`config.mk`:
```
export PLATFORM = asap7
export DESIGN_NAME = ascon_arbiter
export DESIGN_NICKNAME = d
export VERILOG_FILES = /design/src/rtl/ascon_arbiter.sv
export SDC_FILE = /design/constraint.sdc
export NUM_CORES = 1
export LEC_CHECK = 0
export BUFFER_PORTS_ARGS = -buffer_cell BUFx2_ASAP7_75t_R
export CAP_MARGIN = 20
export CORE_AREA = 1 1 45.8 46
export CORNER = TC
export CTS_CLUSTER_DIAMETER = 15
export DETAILED_ROUTE_END_ITERATION = 16
export DIE_AREA = 0 0 46.8 47
export PLACE_DENSITY_LB_ADDON = 0.25
export SETUP_SLACK_MARGIN = 30.0
export SLEW_MARGIN = 20
export SYNTH_ARGS = -nofsm -noshare
export SYNTH_HDL_FRONTEND = slang
export SYNTH_SLANG_ARGS = --single-unit
export TNS_END_PERCENT = 20
```
`constraint.sdc`:
```
# times in ps, capacitances in fF
create_clock -name clock -period 355 [get_ports clock]
set_input_delay 53.25 -clock clock [delete_from_list [all_inputs] [get_ports clock]]
set_output_delay 53.25 -clock clock [all_outputs]
set_load 5 [all_outputs]
```
`src/rtl/ascon_arbiter.sv`:
```
// ascon_arbiter: shares one ascon engine between NUM_REQ clients, one job at a time.
// A job is granted round-robin, runs until the engine reports done, and is then
// handed back. A watchdog flushes the engine if done never arrives.
module ascon_arbiter #(
    parameter int NUM_REQ        = 2,
    parameter int TIMEOUT_CYCLES = 256
) (
    input  logic                     clock,
    input  logic                     reset,
    input  logic                     i_sys_enable,
    input  logic [NUM_REQ-1:0]       i_req,
    input  logic [NUM_REQ*128-1:0]   i_key,
    input  logic [NUM_REQ*128-1:0]   i_nonce,
    input  logic [NUM_REQ*64-1:0]    i_data,
    input  logic [NUM_REQ-1:0]       i_data_valid,
    output logic [NUM_REQ-1:0]       o_grant,
    output logic [63:0]              o_cipher,
    output logic [NUM_REQ-1:0]       o_valid_cipher,
    output logic [127:0]             o_tag,
    output logic [NUM_REQ-1:0]       o_done,
    output logic [NUM_REQ-1:0]       o_timeout,
    output logic                     o_busy,
    output logic                     o_eng_reset_n,
    output logic                     o_eng_start,
    output logic                     o_eng_data_valid,
    output logic [63:0]              o_eng_data,
    output logic [127:0]             o_eng_key,
    output logic [127:0]             o_eng_nonce,
    input  logic [63:0]              i_eng_cipher,
    input  logic                     i_eng_valid_cipher,
    input  logic [127:0]             i_eng_tag,
    input  logic                     i_eng_done
);

    localparam int PTR_W = $clog2(NUM_REQ);
    localparam int WD_W  = $clog2(TIMEOUT_CYCLES);
    localparam logic [WD_W-1:0]  WD_LAST  = WD_W'(TIMEOUT_CYCLES - 1);
    localparam logic [PTR_W-1:0] PTR_LAST = PTR_W'(NUM_REQ - 1);

    typedef enum logic [2:0] {
        ST_IDLE,
        ST_START,
        ST_RUN,
        ST_DONE,
        ST_FLUSH
    } state_t;

    state_t               state_q, state_d;
    logic [PTR_W-1:0]     ptr_q, ptr_d;
    logic [PTR_W-1:0]     owner_q, owner_d;
    logic [NUM_REQ-1:0]   grant_q, grant_d;
    logic [WD_W-1:0]      wd_q, wd_d;
    logic [127:0]         tag_q, tag_d;
    logic [127:0]         key_q, key_d;
    logic [127:0]         nonce_q, nonce_d;

    logic                 pick_found;
    logic [PTR_W-1:0]     pick_idx;
    logic [PTR_W-1:0]     cand_idx;
    int                   cand;
    logic [127:0]         pick_key;
    logic [127:0]         pick_nonce;
    logic [63:0]          owner_data;
    logic                 owner_valid;
    logic [PTR_W-1:0]     owner_next;

    // Round-robin search: first pending request at or above the pointer, wrapping.
    always_comb begin
        pick_found = 1'b0;
        pick_idx   = '0;
        cand       = 0;
        cand_idx   = '0;
        for (int i = 0; i < NUM_REQ; i++) begin
            cand     = (int'(ptr_q) + i) % NUM_REQ;
            cand_idx = PTR_W'(cand);
            if (!pick_found && i_req[cand_idx]) begin
                pick_found = 1'b1;
                pick_idx   = cand_idx;
            end
        end
    end

    // Select the key and nonce of the requester about to be granted.
    always_comb begin
        pick_key   = '0;
        pick_nonce = '0;
        for (int r = 0; r < NUM_REQ; r++) begin
            if (pick_idx == PTR_W'(r)) begin
                pick_key   = i_key[128*r +: 128];
                pick_nonce = i_nonce[128*r +: 128];
            end
        end
    end

    // Route the current owner's data stream towards the engine.
    always_comb begin
        owner_data  = '0;
        owner_valid = 1'b0;
        for (int r = 0; r < NUM_REQ; r++) begin
            if (grant_q[r]) begin
                owner_data  = i_data[64*r +: 64];
                owner_valid = i_data_valid[r];
            end
        end
    end

    assign owner_next = (owner_q == PTR_LAST) ? '0 : owner_q + 1'b1;

    // Job sequencing; nothing advances while the system enable is low.
    always_comb begin
        state_d = state_q;
        ptr_d   = ptr_q;
        owner_d = owner_q;
        grant_d = grant_q;
        wd_d    = wd_q;
        tag_d   = tag_q;
        key_d   = key_q;
        nonce_d = nonce_q;
        if (i_sys_enable) begin
            case (state_q)
                ST_IDLE: begin
                    if (pick_found) begin
                        grant_d           = '0;
                        grant_d[pick_idx] = 1'b1;
                        owner_d           = pick_idx;
                        key_d             = pick_key;
                        nonce_d           = pick_nonce;
                        state_d           = ST_START;
                    end
                end
                ST_START: begin
                    wd_d    = '0;
                    state_d = ST_RUN;
                end
                ST_RUN: begin
                    if (i_eng_done) begin
                        tag_d   = i_eng_tag;
                        state_d = ST_DONE;
                    end else if (wd_q == WD_LAST) begin
                        state_d = ST_FLUSH;
                    end else begin
                        wd_d = wd_q + 1'b1;
                    end
                end
                ST_DONE, ST_FLUSH: begin
                    grant_d = '0;
                    ptr_d   = owner_next;
                    state_d = ST_IDLE;
                end
                default: state_d = ST_IDLE;
            endcase
        end
    end

    // State registers with synchronous reset.
    always_ff @(posedge clock) begin
        if (reset) begin
            state_q <= ST_IDLE;
            ptr_q   <= '0;
            owner_q <= '0;
            grant_q <= '0;
            wd_q    <= '0;
            tag_q   <= '0;
            key_q   <= '0;
            nonce_q <= '0;
        end else begin
            state_q <= state_d;
            ptr_q   <= ptr_d;
            owner_q <= owner_d;
            grant_q <= grant_d;
            wd_q    <= wd_d;
            tag_q   <= tag_d;
            key_q   <= key_d;
            nonce_q <= nonce_d;
        end
    end

    assign o_grant          = grant_q;
    assign o_cipher         = i_eng_cipher;
    assign o_valid_cipher   = (state_q == ST_RUN && i_eng_valid_cipher) ? grant_q : '0;
    assign o_tag            = tag_q;
    assign o_done           = (state_q == ST_DONE) ? grant_q : '0;
    assign o_timeout        = (state_q == ST_FLUSH) ? grant_q : '0;
    assign o_busy           = (state_q != ST_IDLE);
    assign o_eng_reset_n    = ~reset & (state_q != ST_FLUSH);
    assign o_eng_start      = (state_q == ST_START);
    assign o_eng_data_valid = (state_q == ST_RUN) & owner_valid;
    assign o_eng_data       = owner_data;
    assign o_eng_key        = key_q;
    assign o_eng_nonce      = nonce_q;

endmodule

```
==> impl_results.md, run 1 <==
- Setup slack after layout: -16.61 ps
- H-tree depth: 1
- Adder-Cell Fraction of Synth Area: 0
- Vias in the first global route: 28.85k
- Sequential share of the synthesized area: 0.3896
- Slew HR: 0.4697
- Post-synth top area share: 0.3896
- Worst-case vdd ir drop: 3.830 mV
- Design area: 462.4 sq um
- Layout Cells excl Fill: 4686
- Syn Area/Cell: 0.1194 sq um
- Worst Max-Slew Pin Slew: 169.7 ps
- Crit-path slowest cell: DFFHQNx1
- Fin nets: 5090
- Setup Skew: 14.45 ps
- Leakage: 0.4598 uW
- CTS tree: done
- Tot Pwr: 4426 uW
- Yosys reg bits: 399
- Worst-skew pair later-pin latency: 94 ps
- Reg2Reg Setup Slack: -17 ps
- Violated checks: setup timing
- RD Place Congestion: 0.7944
- Worst-path clk slew: 16 ps
- Global Route Usage Sum: 0.08099
- WHS Endpoint: o_eng_nonce[71]
- Die width: 46.80 um
- Synth area leader: DFFHQNx1
- Pin count of the biggest net entering global routing: 69
- Synthesized area: 298.6 sq um
- Yosys warnings: 1
- Iter 0 DRT Violations: 543
- DP Wirelength: 12.70 mm
- Worst Path Max Fanout: 57
- CP Capture Type: flop
- Pwr/cell area: 9572 mW/mm^2
- Wirelength, routed: 15.54 mm
- Antenna-violating nets left: 0
- Ant. Diodes: 0
- Area after DPL: 385.0 sq um
- Post-Syn Nets: 3342
- Compound-gate portion of the synthesized area: 0.2660
- Hold Path Origin: i_nonce[71]
- WHS Path Cells: 3
- Max stage delay on crit path: 59 ps
- Hold Crit Class: primary input to flop
- Finish-stage setup viols: 34
- Via count: 30.62k
- Layout cell share with drive strength beyond 1: 0.6623
- Critical-path cell list: BUFx3 > AND3x4 > INVx3 > OR3x2 > BUFx6f > BUFx16f > NAND2x2 > OA211x2
- Xor/xnor share of the synthesized area: 0
- Place WS: 27.55 ps
- Worst reg2reg path depth: 8
- Simple-gate share of the synthesized area: 0.2033
- Clock Root Buffer: BUFx16f
- Largest family of logic cells by synthesized area: compound AO/OA/AOI/OAI gates
- Sink Count: 399
- FMAX: 2.691 GHz
- Gate Count Post-Synth: 2501
- CP startpoint kind: flop
- Die Span Y: 47 um
- GRT overflow: 0
- Initial core utilization: 0.1488
- Max_cap viols: 0
- CTS buffer count: 28
- IO Pins: 1365
- First drt pass iteration count: 4
- Final period utilization: 1.047
- Die area: 0.002200 sq mm
- RSZ-0062 raised after global routing: yes
- Count of cell types in the netlist: 28
- Dpl cells: 3961
- Final Util: 0.2305
- CP Class: flop to flop
- FF-to-FF End: o_eng_nonce[79]
- Final hold viol count: 0
- Vias/cell: 6.534
- Critical Path RT: 432 ps
- Placement Rows: 166
- Synth area leaders: DFFHQNx1 39%, OA211x2 15%, NAND2x1 11%, AO21x1 7.9%, AND2x2 7.6%
- Routed wire length per instance: 3.316 um
- Worst r2r src: state_q[0]
- Drt drc: 0
- Status: finished, violations left
- CTS max path bufs: 3
- Count of final max-slew check failures: 0
- Port Buf Inserts: 1236
- Min Tclk post-route: 371.6 ps
- Area grow syn2layout: 54.85%
- First-pass GRT wire length: 20.85 mm
- WP data arrival: 449 ps
- Core Box Area: 0.002006 sq mm
## sequential cells by signal, indices dropped and copies added (netlist names)
name	count
o_eng_key	128
o_eng_nonce	128
o_grant	2
o_tag	128
owner_q	1
ptr_q	1
state_q	3
wd_q	8
## critical path: cells and delay by family, from the launching register on
| kind | cells | cell delay [ps] |
|---|---|---|
| AND/OR/NAND/NOR | 3 | 112 |
| AO/OA/AOI/OAI | 1 | 30 |
| buffers and inverters | 4 | 91 |
| flip-flops | 1 | 59 |
## area by class of cell
type                    instances  area (sq um)
clock buffers                  44         14.26
repair buffers               1984         155.1
clock inverters                 7         1.283
flip-flops and latches        399         116.4
well taps                     416         12.13
inverters                     403         17.82
multi-input cells            1433         145.5
fillers                      9095          1544
## cells by family (layout without fill, tap and decap cells)
group | Yosys count | count (layout)
compound gates | 741 | 741
simple gates | 690 | 692
flops | 399 | 399
buf+inv | 671 | 2438
## layout by cell type, fill, tap and decap left out, drive strengths merged, types with 3 or more instances in the layout
master / n
BUF: 2028
INV: 408
DFFHQN: 399
NAND2: 389
OA211: 388
AO21: 270
AND2: 262
AO22: 65
NOR2: 14
OA21: 9
AND3: 9
OR3: 6
OR5: 5
AOI21: 3
OR2: 3
## Yosys cell counts, drive strengths merged
master and count:
AND2 260, AND5 1, OR5 5, OR2 3, OR4 1, OAI21 2
NAND2 389, AO21 270, INV 403, OA211 388, AO22 65, NOR2 14
OR3 6, AOI21 3, AO33 1, OA21 9, AND4 2, AO221 1
AO32 2, AND3 9, BUF 268, DFFHQN 399
## metrics by stage
| stage | hold slack, ps | TNS [ps] |
|---|---|---|
| 3_5_place_dp | 69.71 | 0 |
| 5_1_grt | 6.010 | -621.6 |
| 4_1_cts | 0.2179 | -1245 |
| 6_report | 13.99 | -182.4 |
| 2_1_floorplan | 66.55 | 0 |
| 3_3_place_gp | 70.04 | 0 |
## worst max path at each step
stage	startpoint	endpoint	cells past startpoint
3_3_place_gp	state_q[2]	o_eng_nonce[4]	7
4_1_cts	o_grant[1]	o_eng_data[31]	5
2_1_floorplan	state_q[0]	o_tag[66]	7
3_5_place_dp	i_sys_enable	o_eng_key[107]	7
6_report	state_q[0]	o_eng_nonce[79]	8
5_1_grt	state_q[0]	o_eng_nonce[79]	8
## timing repair
item | in CTS | in global routing
endpoints found under the hold margin | 379 | 0
endpoints found under the setup margin | 223 | 235
hold buffers | 641 | 0
gates resized for setup | 224 | 122
setup buffers | 5 | 17
cloned | 8 | 3
pin swaps | 24 | 114
## where the power goes
part	switching, uW	internal, uW	leakage [uW]	total, uW
clock network	565	898	0.0238	1460
registers	88.9	1500	0.0891	1590
logic	699	673	0.347	1370
## routing by layer
layer | up-vias | track usage | wire, um
M5 | 78 | 0.04964 | 1630
M4 | 876 | 0.04709 | 1963
M2 | 15790 | 0.1470 | 5047
M7 | - | 0 | 10
M6 | 22 | 0.003210 | 62
M3 | 2259 | 0.1549 | 6823
M1 | 11590 | - | -
No activity file was read; power rests on OpenSTA's default activity.
==> run 2, diff against run 1 <==
--- a/config.mk
+++ b/config.mk
@@ -12,7 +12,7 @@
 export CTS_CLUSTER_DIAMETER = 15
 export DETAILED_ROUTE_END_ITERATION = 16
 export DIE_AREA = 0 0 46.8 47
-export PLACE_DENSITY_LB_ADDON = 0.25
+export PLACE_DENSITY = 0.37
 export SETUP_SLACK_MARGIN = 30.0
 export SLEW_MARGIN = 20
 export SYNTH_ARGS = -nofsm -noshare
==> run 2 against run 1 <==
Against the previous run: the flow still finishes with violations (setup timing); clock power up 8%; worst hold slack better by 5.8 ps; count of clock-buffer cells in the layout down 6; critical path depth down 4; utilization grew 0.16 points.
==> impl_results.md, run 2 (synthesis gave the netlist of run 1 again) <==
- Launch point of the critical path: o_grant[1]
- Die width: 46.80 um (unchanged)
- CTS buffer count: 28 (unchanged)
- FF-to-FF End: o_eng_key[6]
- GRT overflow: 0 (unchanged)
- Tot Pwr: 4526 uW (+2.3%)
- Reg2Reg Setup Slack: 29 ps (+46 ps)
- Crit-path slowest cell: DFFHQNx2
- Die area: 0.002200 sq mm (unchanged)
- Critical-path cell list: AND2x6 > BUFx12f > AO22x2 > BUFx6f
- Worst Max-Slew Pin Slew: 129.8 ps (-39.88 ps)
- Fin nets: 5183 (+1.8%)
- WP data arrival: 303 ps (-146 ps)
- Sink Count: 399 (unchanged)
- Commonest non-fill, non-tap cell in the layout: BUFx2
- Setup Skew: 10.76 ps (-3.689 ps)
- Area after DPL: 385.9 sq um (+0.22%)
- Core Box Area: 0.002006 sq mm (unchanged)
- Status: finished, violations left
- IO Pins: 1365 (unchanged)
- Final period utilization: 1.003 (-0.04418)
- RSZ-0062 raised after global routing: yes
- Max stage delay on crit path: 77 ps (+18 ps)
- Die Span Y: 47 um (unchanged)
- Layout cell share with drive strength beyond 1: 0.6517 (-0.01060)
- Iter 0 DRT Violations: 638 (+17%)
- Worst-case vdd ir drop: 4.526 mV (+18%)
- Setup slack after layout: -0.9260 ps (+15.68 ps)
- Max_cap viols: 0 (unchanged)
- DP Wirelength: 12.29 mm (-3.2%)
- CP Capture Type: output pin
- Global Route Usage Sum: 0.07910 (-0.001889)
- First drt pass iteration count: 4 (unchanged)
- Min Tclk post-route: 355.9 ps (-15.68 ps)
- Pwr/cell area: 9719 mW/mm^2 (+1.5%)
- Layout Cells excl Fill: 4780 (+2.0%)
- Design area: 465.7 sq um (+0.71%)
- CP startpoint kind: flop
- Placement Rows: 166 (unchanged)
- Drt drc: 0 (unchanged)
- Commonest non-fill, non-tap cells in the layout: 1947 x BUFx2, 397 x DFFHQNx1, 396 x INVx1, 388 x OA211x2, 372 x NAND2x1
- Worst r2r src: state_q[1]
- Initial core utilization: 0.1488 (unchanged)
- Via count: 30.63k (+0.039%)
- Worst-path clk slew: 16 ps (about the same)
- Final hold viol count: 0 (unchanged)
- Worst reg2reg path depth: 8 (unchanged)
- Pin count of the biggest net entering global routing: 73 (+5.8%)
- Clock Root Buffer: BUFx16f
- CTS max path bufs: 3 (unchanged)
- Violated checks: setup timing
- Routed wire length per instance: 3.159 um (-4.7%)
- Antenna-violating nets left: 0 (unchanged)
- Worst Path Max Fanout: 19 (-67%)
- FMAX: 2.810 GHz (+4.4%)
- Slew HR: 0.5943 (+0.1246)
- Port Buf Inserts: 1236 (unchanged)
- Vias/cell: 6.408 (-1.9%)
- First-pass GRT wire length: 20.49 mm (-1.7%)
- CTS tree: done
- Worst-skew pair later-pin latency: 94 ps (about the same)
- Vias in the first global route: 29.07k (+0.76%)
- Dpl cells: 3958 (-0.076%)
- Count of final max-slew check failures: 0 (unchanged)
- CP Class: flop to output pin
- Critical Path RT: 302 ps (-130 ps)
- Finish-stage setup viols: 1 (-97%)
- Area grow syn2layout: 55.96%
- Hold Crit Class: primary input to flop
- CP Capture Point: o_eng_data[9]
- H-tree depth: 1 (unchanged)
- Wirelength, routed: 15.10 mm (-2.8%)
- Ant. Diodes: 0 (unchanged)
- Leakage: 0.4546 uW (-1.1%)
- RD Place Congestion: 0.7227 (-9.0%)
==> run 2: changes by cell type in the layout (fill, tap and decap cells not counted), sizes merged <==
cell	before	now
CKINVDC	2	6
INV	408	411
BUF	2028	2115
==> run 2: worst max-delay path: cells and delay by family (launching register included) <==
family / cells / cell delay, ps
buf+inv: 2 / 48
flops: 1 / 77
compound gates: 1 / 35
simple gates: 1 / 39
==> run 2: worst min path at each step <==
stage	startpoint	to	slack (ps)	cells past startpoint
finish	i_key[17]	o_eng_key[17]	20	3
floorplan	wd_q[6]	wd_q[6]	67	1
CTS	i_key[14]	o_eng_key[14]	0.008	3
global route	i_key[18]	o_eng_key[18]	11	3
detailed placement	wd_q[6]	wd_q[6]	70	1
global placement	wd_q[6]	wd_q[6]	71	1
==> run 2: cell type report <==
| type | count | area (sq um) |
|---|---|---|
| fill | 9215 | 1541 |
| timing repair buffer | 2077 | 159.4 |
| multi-input combinational | 1433 | 142.1 |
| sequential | 399 | 116.4 |
| inverter | 403 | 17.82 |
| clock buffer | 38 | 14.99 |
| tap | 416 | 12.13 |
| clock inverter | 14 | 2.858 |
==> run 2: repair_timing <==
item,CTS,global route
endpoints found under the hold margin,367,0
gates resized for setup,90,84
hold buffers,754,0
gates cloned,5,0
endpoints found under the setup margin,90,207
setup buffers,5,6
pin swaps,4,41
==> run 2: report_power, final <==
group | total [uW] | switching (uW) | internal (uW)
Combinational | 1360 | 691 | 673
Sequential | 1580 | 81.3 | 1500
Clock | 1580 | 598 | 981
==> run 2: routing by layer <==
metal,global-route usage,vias to the layer above,share of wire,wire [um]
M1,-,11780,-,-
M2,0.1541,15790,0.35,5325
M3,0.1589,2170,0.46,6896
M4,0.03943,800,0.11,1640
M5,0.03212,76,0.075,1138
M6,0.002651,18,0.0034,51
M7,0.001832,-,0.0032,48
==> run 2: through the flow <==
step / util / hold WS (ps) / TNS, ps / worst slack, ps
6_report: 0.2321 / 19.79 / -0.9260 / -0.9260
5_1_grt: 0.2321 / 11.19 / -753.1 / -17.27
4_1_cts: 0.2302 / 0.008368 / -1501 / -26.52
3_5_place_dp: 0.1923 / 69.57 / 0 / 28.52
3_3_place_gp: 0.1923 / 70.60 / 0 / 33.03
2_1_floorplan: - / 66.55 / 0 / 66.22
